$ cat src/rtl/shift_issue_stage_pkg.sv
// ============================================================================
// Module   : shift_pkg
// Brief    : Shared constants, payload type and state encoding for the shift
//            issue stage.
// Revision : 1.0 - initial release
// ============================================================================
`default_nettype none

package shift_pkg;

    localparam int XLEN  = 32;
    localparam int AMT_W = 5;

    // Opcode / funct encodings of the DLX shift instructions
    localparam logic [0:5] OP_RTYPE = 6'h00;
    localparam logic [0:5] F_SLL    = 6'h04;
    localparam logic [0:5] F_SRL    = 6'h06;
    localparam logic [0:5] F_SRA    = 6'h07;
    localparam logic [0:5] OP_SLLI  = 6'h14;
    localparam logic [0:5] OP_SRLI  = 6'h16;
    localparam logic [0:5] OP_SRAI  = 6'h17;

    // ctrl[0]: 1 = right, ctrl[1]: 1 = arithmetic
    localparam logic [0:1] CTRL_SLL = 2'b00;
    localparam logic [0:1] CTRL_SRL = 2'b10;
    localparam logic [0:1] CTRL_SRA = 2'b11;

    typedef struct packed {
        logic [0:XLEN-1]  a;
        logic [0:AMT_W-1] amt;
        logic [0:1]       ctrl;
        logic [0:4]       rd;
        logic             illegal;
    } shift_payload_t;

    typedef enum logic [1:0] {
        ST_EMPTY = 2'd0,
        ST_ONE   = 2'd1,
        ST_TWO   = 2'd2
    } skid_state_t;

    // Shifter b port: amount right-justified, upper bits zero
    function automatic logic [0:XLEN-1] amt_word(input logic [0:AMT_W-1] amt);
        return {{(XLEN-AMT_W){1'b0}}, amt};
    endfunction

endpackage

`default_nettype wire

$ cat src/rtl/shift_issue_stage_if.sv
// ============================================================================
// Module   : shift_issue_stage_if
// Brief    : Upstream issue and downstream shifter handshake/payload bundle.
// Revision : 1.0 - initial release
// ============================================================================
`default_nettype none

interface shift_issue_stage_if;
    import shift_pkg::*;

    logic            in_valid;
    logic            in_ready;
    logic [0:XLEN-1] instr;
    logic [0:XLEN-1] rs1_val;
    logic [0:XLEN-1] rs2_val;
    logic            out_valid;
    logic            out_ready;
    logic [0:XLEN-1] shift_a;
    logic [0:XLEN-1] shift_b;
    logic [0:1]      shift_ctrl;
    logic [0:4]      rd;
    logic            illegal;

    // master: the environment around the stage (issue side + shifter side)
    modport master (
        output in_valid, instr, rs1_val, rs2_val, out_ready,
        input  in_ready, out_valid, shift_a, shift_b, shift_ctrl, rd, illegal
    );

    modport slave (
        input  in_valid, instr, rs1_val, rs2_val, out_ready,
        output in_ready, out_valid, shift_a, shift_b, shift_ctrl, rd, illegal
    );

endinterface

`default_nettype wire

$ cat src/rtl/shift_issue_stage_decode.sv
// ============================================================================
// Module   : shift_decode
// Brief    : Combinational decode of a DLX shift instruction into the shifter
//            payload. Optional macro SHIFT_AMT_SAT_EN saturates register-form
//            amounts whose upper rs2 bits are non-zero.
// Revision : 1.0 - initial release
// ============================================================================
`default_nettype none

module shift_decode
    import shift_pkg::*;
(
    input  wire logic [0:XLEN-1] instr,
    input  wire logic [0:XLEN-1] rs1_val,
    input  wire logic [0:XLEN-1] rs2_val,
    output shift_payload_t       payload
);

    logic [0:5] w_opcode;
    logic [0:5] w_funct;
    logic       w_is_rtype_shift;
    logic       w_is_itype_shift;
    logic       w_unused_bits;

    assign w_opcode = instr[0:5];
    assign w_funct  = instr[26:31];

    assign w_is_rtype_shift = (w_opcode == OP_RTYPE) &&
                              ((w_funct == F_SLL) || (w_funct == F_SRL) || (w_funct == F_SRA));
    assign w_is_itype_shift = (w_opcode == OP_SLLI) || (w_opcode == OP_SRLI) ||
                              (w_opcode == OP_SRAI);

    always_comb begin
        payload         = '0;
        payload.a       = rs1_val;
        payload.illegal = 1'b1;

        if (w_is_rtype_shift) begin
            payload.illegal = 1'b0;
            payload.rd      = instr[16:20];
            payload.amt     = rs2_val[27:31];
            case (w_funct)
                F_SLL:   payload.ctrl = CTRL_SLL;
                F_SRL:   payload.ctrl = CTRL_SRL;
                default: payload.ctrl = CTRL_SRA;
            endcase
`ifdef SHIFT_AMT_SAT_EN
            // Amount >= 32: logical shifts flush to zero, SRA fills with sign
            if (|rs2_val[0:26]) begin
                if (payload.ctrl == CTRL_SRA) begin
                    payload.amt = '1;
                end else begin
                    payload.a   = '0;
                    payload.amt = '0;
                end
            end
`endif
        end else if (w_is_itype_shift) begin
            payload.illegal = 1'b0;
            payload.rd      = instr[11:15];
            payload.amt     = instr[27:31];
            case (w_opcode)
                OP_SLLI: payload.ctrl = CTRL_SLL;
                OP_SRLI: payload.ctrl = CTRL_SRL;
                default: payload.ctrl = CTRL_SRA;
            endcase
        end
    end

    // Register-source fields and the R-type shamt field play no part in decode
`ifdef SHIFT_AMT_SAT_EN
    assign w_unused_bits = ^{instr[6:10], instr[21:25]};
`else
    assign w_unused_bits = ^{instr[6:10], instr[21:25], rs2_val[0:26]};
`endif

endmodule

`default_nettype wire

$ cat src/rtl/shift_issue_stage.sv
// ============================================================================
// Module   : shift_issue_stage
// Brief    : Shift issue stage: decodes shift instructions and feeds the barrel
//            shifter through a 2-entry skid buffer. Optional macro
//            SHIFT_AMT_SAT_EN enables register-amount saturation.
// Revision : 1.0 - initial release
// ============================================================================
`default_nettype none

module shift_issue_stage
    import shift_pkg::*;
(
    input  wire logic           clk,
    input  wire logic           rst_n,
    input  wire logic           flush,
    shift_issue_stage_if.slave  bus
);

    skid_state_t    r_state;
    skid_state_t    w_next_state;
    shift_payload_t w_dec;
    shift_payload_t r_head;
    shift_payload_t r_skid;
    logic           r_in_ready;
    logic           w_accept;
    logic           w_drain;
    logic           w_load_head;
    logic           w_load_skid;
    logic           w_skid_to_head;

    shift_decode u_decode (
        .instr   (bus.instr),
        .rs1_val (bus.rs1_val),
        .rs2_val (bus.rs2_val),
        .payload (w_dec)
    );

    assign w_accept = bus.in_valid && r_in_ready;
    assign w_drain  = (r_state != ST_EMPTY) && bus.out_ready;

    always_comb begin
        w_next_state   = r_state;
        w_load_head    = 1'b0;
        w_load_skid    = 1'b0;
        w_skid_to_head = 1'b0;

        if (flush) begin
            w_next_state = ST_EMPTY;
        end else begin
            case (r_state)
                ST_EMPTY: begin
                    if (w_accept) begin
                        w_next_state = ST_ONE;
                        w_load_head  = 1'b1;
                    end
                end
                ST_ONE: begin
                    if (w_accept && w_drain) begin
                        w_load_head  = 1'b1;
                    end else if (w_accept) begin
                        w_next_state = ST_TWO;
                        w_load_skid  = 1'b1;
                    end else if (w_drain) begin
                        w_next_state = ST_EMPTY;
                    end
                end
                ST_TWO: begin
                    // in_ready is low here, so only a drain can occur
                    if (w_drain) begin
                        w_next_state   = ST_ONE;
                        w_skid_to_head = 1'b1;
                    end
                end
                default: begin
                    w_next_state = ST_EMPTY;
                end
            endcase
        end
    end

    // in_ready follows the next state so out_ready never reaches it combinationally
    always_ff @(posedge clk) begin
        if (!rst_n) begin
            r_state    <= ST_EMPTY;
            r_in_ready <= 1'b1;
        end else begin
            r_state    <= w_next_state;
            r_in_ready <= (w_next_state != ST_TWO);
        end
    end

    always_ff @(posedge clk) begin
        if (!rst_n) begin
            r_head <= '0;
            r_skid <= '0;
        end else begin
            if (w_load_head) begin
                r_head <= w_dec;
            end else if (w_skid_to_head) begin
                r_head <= r_skid;
            end
            if (w_load_skid) begin
                r_skid <= w_dec;
            end
        end
    end

    assign bus.in_ready   = r_in_ready;
    assign bus.out_valid  = (r_state != ST_EMPTY);
    assign bus.shift_a    = r_head.a;
    assign bus.shift_b    = amt_word(r_head.amt);
    assign bus.shift_ctrl = r_head.ctrl;
    assign bus.rd         = r_head.rd;
    assign bus.illegal    = r_head.illegal;

endmodule

`default_nettype wire

$ cat src/flat_wrapper.sv
// flat-port wrapper written by rule: the top's interface ports become plain ports
module shift_issue_stage_flat import shift_pkg::*;
  (clk, rst_n, flush, bus_in_valid, bus_instr, bus_rs1_val, bus_rs2_val, bus_out_ready, bus_in_ready, bus_out_valid, bus_shift_a, bus_shift_b, bus_shift_ctrl, bus_rd, bus_illegal);
  shift_issue_stage_if bus_i ();
  input  wire logic clk;
  input  wire logic rst_n;
  input  wire logic flush;
  input wire logic [$bits(bus_i.in_valid)-1:0] bus_in_valid;
  input wire logic [$bits(bus_i.instr)-1:0] bus_instr;
  input wire logic [$bits(bus_i.rs1_val)-1:0] bus_rs1_val;
  input wire logic [$bits(bus_i.rs2_val)-1:0] bus_rs2_val;
  input wire logic [$bits(bus_i.out_ready)-1:0] bus_out_ready;
  output wire logic [$bits(bus_i.in_ready)-1:0] bus_in_ready;
  output wire logic [$bits(bus_i.out_valid)-1:0] bus_out_valid;
  output wire logic [$bits(bus_i.shift_a)-1:0] bus_shift_a;
  output wire logic [$bits(bus_i.shift_b)-1:0] bus_shift_b;
  output wire logic [$bits(bus_i.shift_ctrl)-1:0] bus_shift_ctrl;
  output wire logic [$bits(bus_i.rd)-1:0] bus_rd;
  output wire logic [$bits(bus_i.illegal)-1:0] bus_illegal;
  assign bus_i.in_valid = bus_in_valid;
  assign bus_i.instr = bus_instr;
  assign bus_i.rs1_val = bus_rs1_val;
  assign bus_i.rs2_val = bus_rs2_val;
  assign bus_i.out_ready = bus_out_ready;
  assign bus_in_ready = bus_i.in_ready;
  assign bus_out_valid = bus_i.out_valid;
  assign bus_shift_a = bus_i.shift_a;
  assign bus_shift_b = bus_i.shift_b;
  assign bus_shift_ctrl = bus_i.shift_ctrl;
  assign bus_rd = bus_i.rd;
  assign bus_illegal = bus_i.illegal;
  shift_issue_stage u_core (.clk(clk), .rst_n(rst_n), .flush(flush), .bus(bus_i));
endmodule
$ cat config.mk
export PLATFORM = ihp-sg13g2
export DESIGN_NAME = shift_issue_stage_flat
export DESIGN_NICKNAME = d
export VERILOG_FILES = /design/src/rtl/shift_issue_stage_pkg.sv /design/src/rtl/shift_issue_stage_if.sv /design/src/rtl/shift_issue_stage_decode.sv /design/src/rtl/shift_issue_stage.sv /design/src/flat_wrapper.sv
export SDC_FILE = /design/constraint.sdc
export NUM_CORES = 1
export LEC_CHECK = 0
export BUFFER_PORTS_ARGS = -buffer_cell sg13g2_buf_2
export CORE_MARGIN = 25
export CORE_UTILIZATION = 45
export CTS_CLUSTER_SIZE = 5
export DETAILED_ROUTE_END_ITERATION = 8
export PLACE_DENSITY = 0.75
export REMOVE_ABC_BUFFERS = 1
export SYNTH_ARGS = -nofsm -noshare
export SYNTH_HDL_FRONTEND = slang
export SYNTH_SLANG_ARGS = --single-unit
$ cat constraint.sdc
create_clock -name clk -period 1.47 [get_ports clk]
set_clock_uncertainty 0.05 [all_clocks]
set_input_delay 0.2205 -clock clk [delete_from_list [all_inputs] [get_ports clk]]
set_output_delay 0.2205 -clock clk [all_outputs]
set_load 0.01 [all_outputs]
==> impl_metrics.tcl <==
set metrics [dict create \
    r2r_cells 8 \
    power_frac_seq 0.647 \
    yosysWarnings 1 \
    finalCritPeriodShare 0.921 \
    crit_arrival_ns 1.51 \
    via_count 4263 \
    vias_per_cell 5.19 \
    fin_area_um2 11400 \
    clockRootBuffer "buf_4" \
    rsz0062_at_grt "false" \
    drt_wl_total_um 19600 \
    wl_metal2_um 10800 \
    finalSetupTns_ns 0 \
    synthCells 546 \
    hold_path.class "in2reg" \
    cp_cell_sequence "nand2_2 > buf_1 > or4_2 > buf_4 > buf_1 > nand2b_1 > nand3_1 > a21oi_1" \
    worst_slew_pin_slew_ns 0.321 \
    coreArea_um2 18800 \
    p_clk_frac 0.268 \
    required_ns 1.63 \
    n_fill_cell 1019 \
    ys_seq_area_frac 0.525 \
    worstSkewPairLatency_ns 0.34 \
    cp_max_fo 8 \
    final_nets 922 \
    grt_pass1_wl_um 30400 \
    die_h_um 189 \
    ir_worst_vdd_mv 8.34 \
    fmax_mhz 739 \
    drv_cap 0 \
    drc 0 \
    crit_type "reg2reg" \
    cts_tree "built" \
    ff2ff_setup_slack_ns 0.12 \
    slowest_stage "or4_2" \
    switching_share 0.164 \
    syn_area_um2 8680 \
    drive_gt1_frac 0.201 \
    timing.rr.start "u_core.bus.in_ready" \
    timing.critical_path.buf_inv 3 \
    clock_path_buffers 2 \
    end_kind "register" \
    grt_pass1_vias 4567 \
    cp_common_cell "buf_1" \
    gp_congestion 0.521 \
    ant_nets 0 \
    grt.total_usage 0.0741 \
    synth.avg_cell_area_um2 15.9 \
    total_power_mw 5.40 \
    leakage_nw 524 \
    row_count 36 \
    start_util 0.461 \
    ioPinCount 175 \
    htreeDepth 4 \
    outcome "finished with violations" \
    startpoint_type "register" \
    cts_made_buffers 17 \
    cts.sinks 93 \
    dr_wl_metal4_um 358 \
    violations "fanout limit" \
    p_int_mw 4.52 \
    p_switching_uw 884 \
    antenna_cells 0 \
    drv_slew 0 \
    dieArea_um2 35700 \
    power_frac_comb 0.085 \
    grt_start_max_net_pins 17 \
    reg2reg_to "u_core.bus.shift_a[25]" \
    crit_path_max_incr_delay_ns 0.26 \
    period_minus_slack_ns 1.35 \
    powerDensity_nw_per_um2 475 \
    critical_path.top_delay_family "simple AND/OR/NAND/NOR gates" \
    drv_fanout 1 \
    drt-wirelength-per-cell_um 23.8 \
    ys_ff_latch 93 \
    die_w_um 189 \
    finalHoldViolations 0 \
    dr.pass1.iters 4 \
    yosys.cell_types.count 32 \
    dpl-instance-area_um2 10500 \
    drt_first_iter_violations 313 \
    utilization 0.605 \
    grt_overflow 0 \
    crit_start "u_core.bus.in_ready" \
    max-slew-margin-rel 0.872 \
    endpoint "u_core.bus.shift_a[25]" \
    dp.final_hpwl_um 15900 \
    hold_path_startpoint "bus_rs1_val[11]" \
    antenna_found_initial 0 \
    path_depth 8 \
    clk_pin_slew_ns 0.04 \
    syn_to_final_growth_pct 31.2 \
    route.metal3.wl_um 8440 \
    setup_violations 0 \
    nWellTaps 0 \
    io_buffer_count 110 \
]
## worst min path at each step
| stage | end | slack, ns | cells past startpoint |
|---|---|---|---|
| 5_1_grt | u_core.r_skid[21] | 0.004 | 3 |
| 4_1_cts | u_core.r_skid[18] | 0.002 | 3 |
| 6_report | u_core.r_skid[24] | 0.02 | 3 |
| 3_3_place_gp | u_core.bus.shift_a[28] | 0.23 | 2 |
| 3_5_place_dp | u_core.bus.shift_a[25] | 0.23 | 2 |
| 2_1_floorplan | u_core.r_skid[0] | 0.22 | 2 |
## metrics by stage
stage	cells	hold slack (ns)	setup slack, ns
after global routing	822	0.00392	0.0340
after CTS	809	0.00170	0.0664
after global placement	774	0.226	0.0560
after floorplan	592	0.221	-0.716
after detailed placement	774	0.234	-0.0221
final	822	0.0187	0.116
## routing by layer
metal   GRT usage  part of all wire  up-vias
Metal5          0                 0        -
Metal1          -                 -     2331
Metal4   0.000495             0.018        0
Metal2      0.188              0.55     1857
Metal3      0.116              0.43       75
## layout make-up
class / instances / area [um^2] / area share
Clock buffer: 17 / 392 / 0.0344
Clock inverter: 3 / 16.3 / 0.00143
Inverter: 5 / 27.2 / 0.00239
Multi-Input combinational cell: 374 / 3370 / 0.296
Sequential cell: 93 / 4560 / 0.400
Tie cell: 120 / 871 / 0.0765
Timing Repair Buffer: 210 / 2150 / 0.189
## cell usage in the layout (no fill, tap or decap), types with 2 or more instances in the layout
cell and count:
and2_1 2, tiehi 93, tielo 27, nor2b_1 2, o21ai_1 25, nor4_1 2, dfrbpq_1 92, buf_1 45
a22oi_1 11, inv_1 8, nand2b_1 67, nand3_1 34, nand3b_1 2, buf_2 127, dlygate4sd3_1 27, nor2_1 6
buf_4 4, nand2_2 2, nand2_1 111, a21o_1 2, and4_1 3, a21oi_1 78, a221oi_1 12, nor4_2 2
buf_8 24, nor3_1 5
## power by group through the flow
| stage | Clock [mW] | Sequential, mW | Combinational [mW] |
|---|---|---|---|
| floorplan | 0 | 3.54 | 0.187 |
| global placement | 0 | 3.53 | 0.391 |
| detailed placement | 0 | 3.53 | 0.401 |
| CTS | 1.48 | 3.50 | 0.428 |
| global route | 1.59 | 3.50 | 0.509 |
| finish | 1.45 | 3.50 | 0.458 |
## kinds of logic after synthesis
| kind of cell | count (synthesis) | synth area share |
|---|---|---|
| AND/OR/NAND/NOR | 244 | 0.239 |
| AO/OA/AOI/OAI | 129 | 0.146 |
| flip-flops | 93 | 0.525 |
| buffers and inverters | 77 | 0.0857 |
| other | 2 | 0.00167 |
| multiplexers | 1 | 0.00209 |
## worst reg2reg max path: stages (launching register included)
cell      delay, ns
dfrbpq_2       0.21
nand2_2        0.10
buf_1          0.11
or4_2          0.26
buf_4          0.11
buf_1          0.13
nand2b_1       0.07
nand3_1        0.09
a21oi_1        0.10
## state kept, by name, indices dropped and copies added (netlist names)
name,flops
u_core.r_skid,45
u_core.bus.shift_a,32
u_core.bus.rd,5
u_core.bus.shift_b,5
u_core.bus.shift_ctrl,2
u_core.r_state,2
u_core.bus.illegal,1
u_core.bus.in_ready,1
## synthesized netlist by cell type (all sizes together)
library cell | n | share of area
nand2 | 113 | 0.095
dfrbpq | 93 | 0.53
a21oi | 79 | 0.083
buf | 72 | 0.083
nand2b | 67 | 0.070
nand3 | 34 | 0.036
o21ai | 25 | 0.026
a221oi | 12 | 0.020
a22oi | 11 | 0.014
nor2 | 6 | 0.0050
inv | 5 | 0.0031
nor3 | 5 | 0.0052
nor4 | 4 | 0.0075
and2 | 3 | 0.0033
and4 | 3 | 0.0050
nor2b | 3 | 0.0031
a21o | 2 | 0.0029
nand3b | 2 | 0.0029
or3 | 2 | 0.0031
mux2 | 1 | 0.0021
nand4 | 1 | 0.0013
or4 | 1 | 0.0017
tiehi | 1 | 0.00084
tielo | 1 | 0.00084
## timing repair
action,4_1_cts,5_1_grt
endpoints found under the hold margin,15,12
setup endpoints to repair,0,29
gates resized for setup,0,5
hold buffers,15,12
setup buffers,0,1
Power figures use the tool's default switching activity.
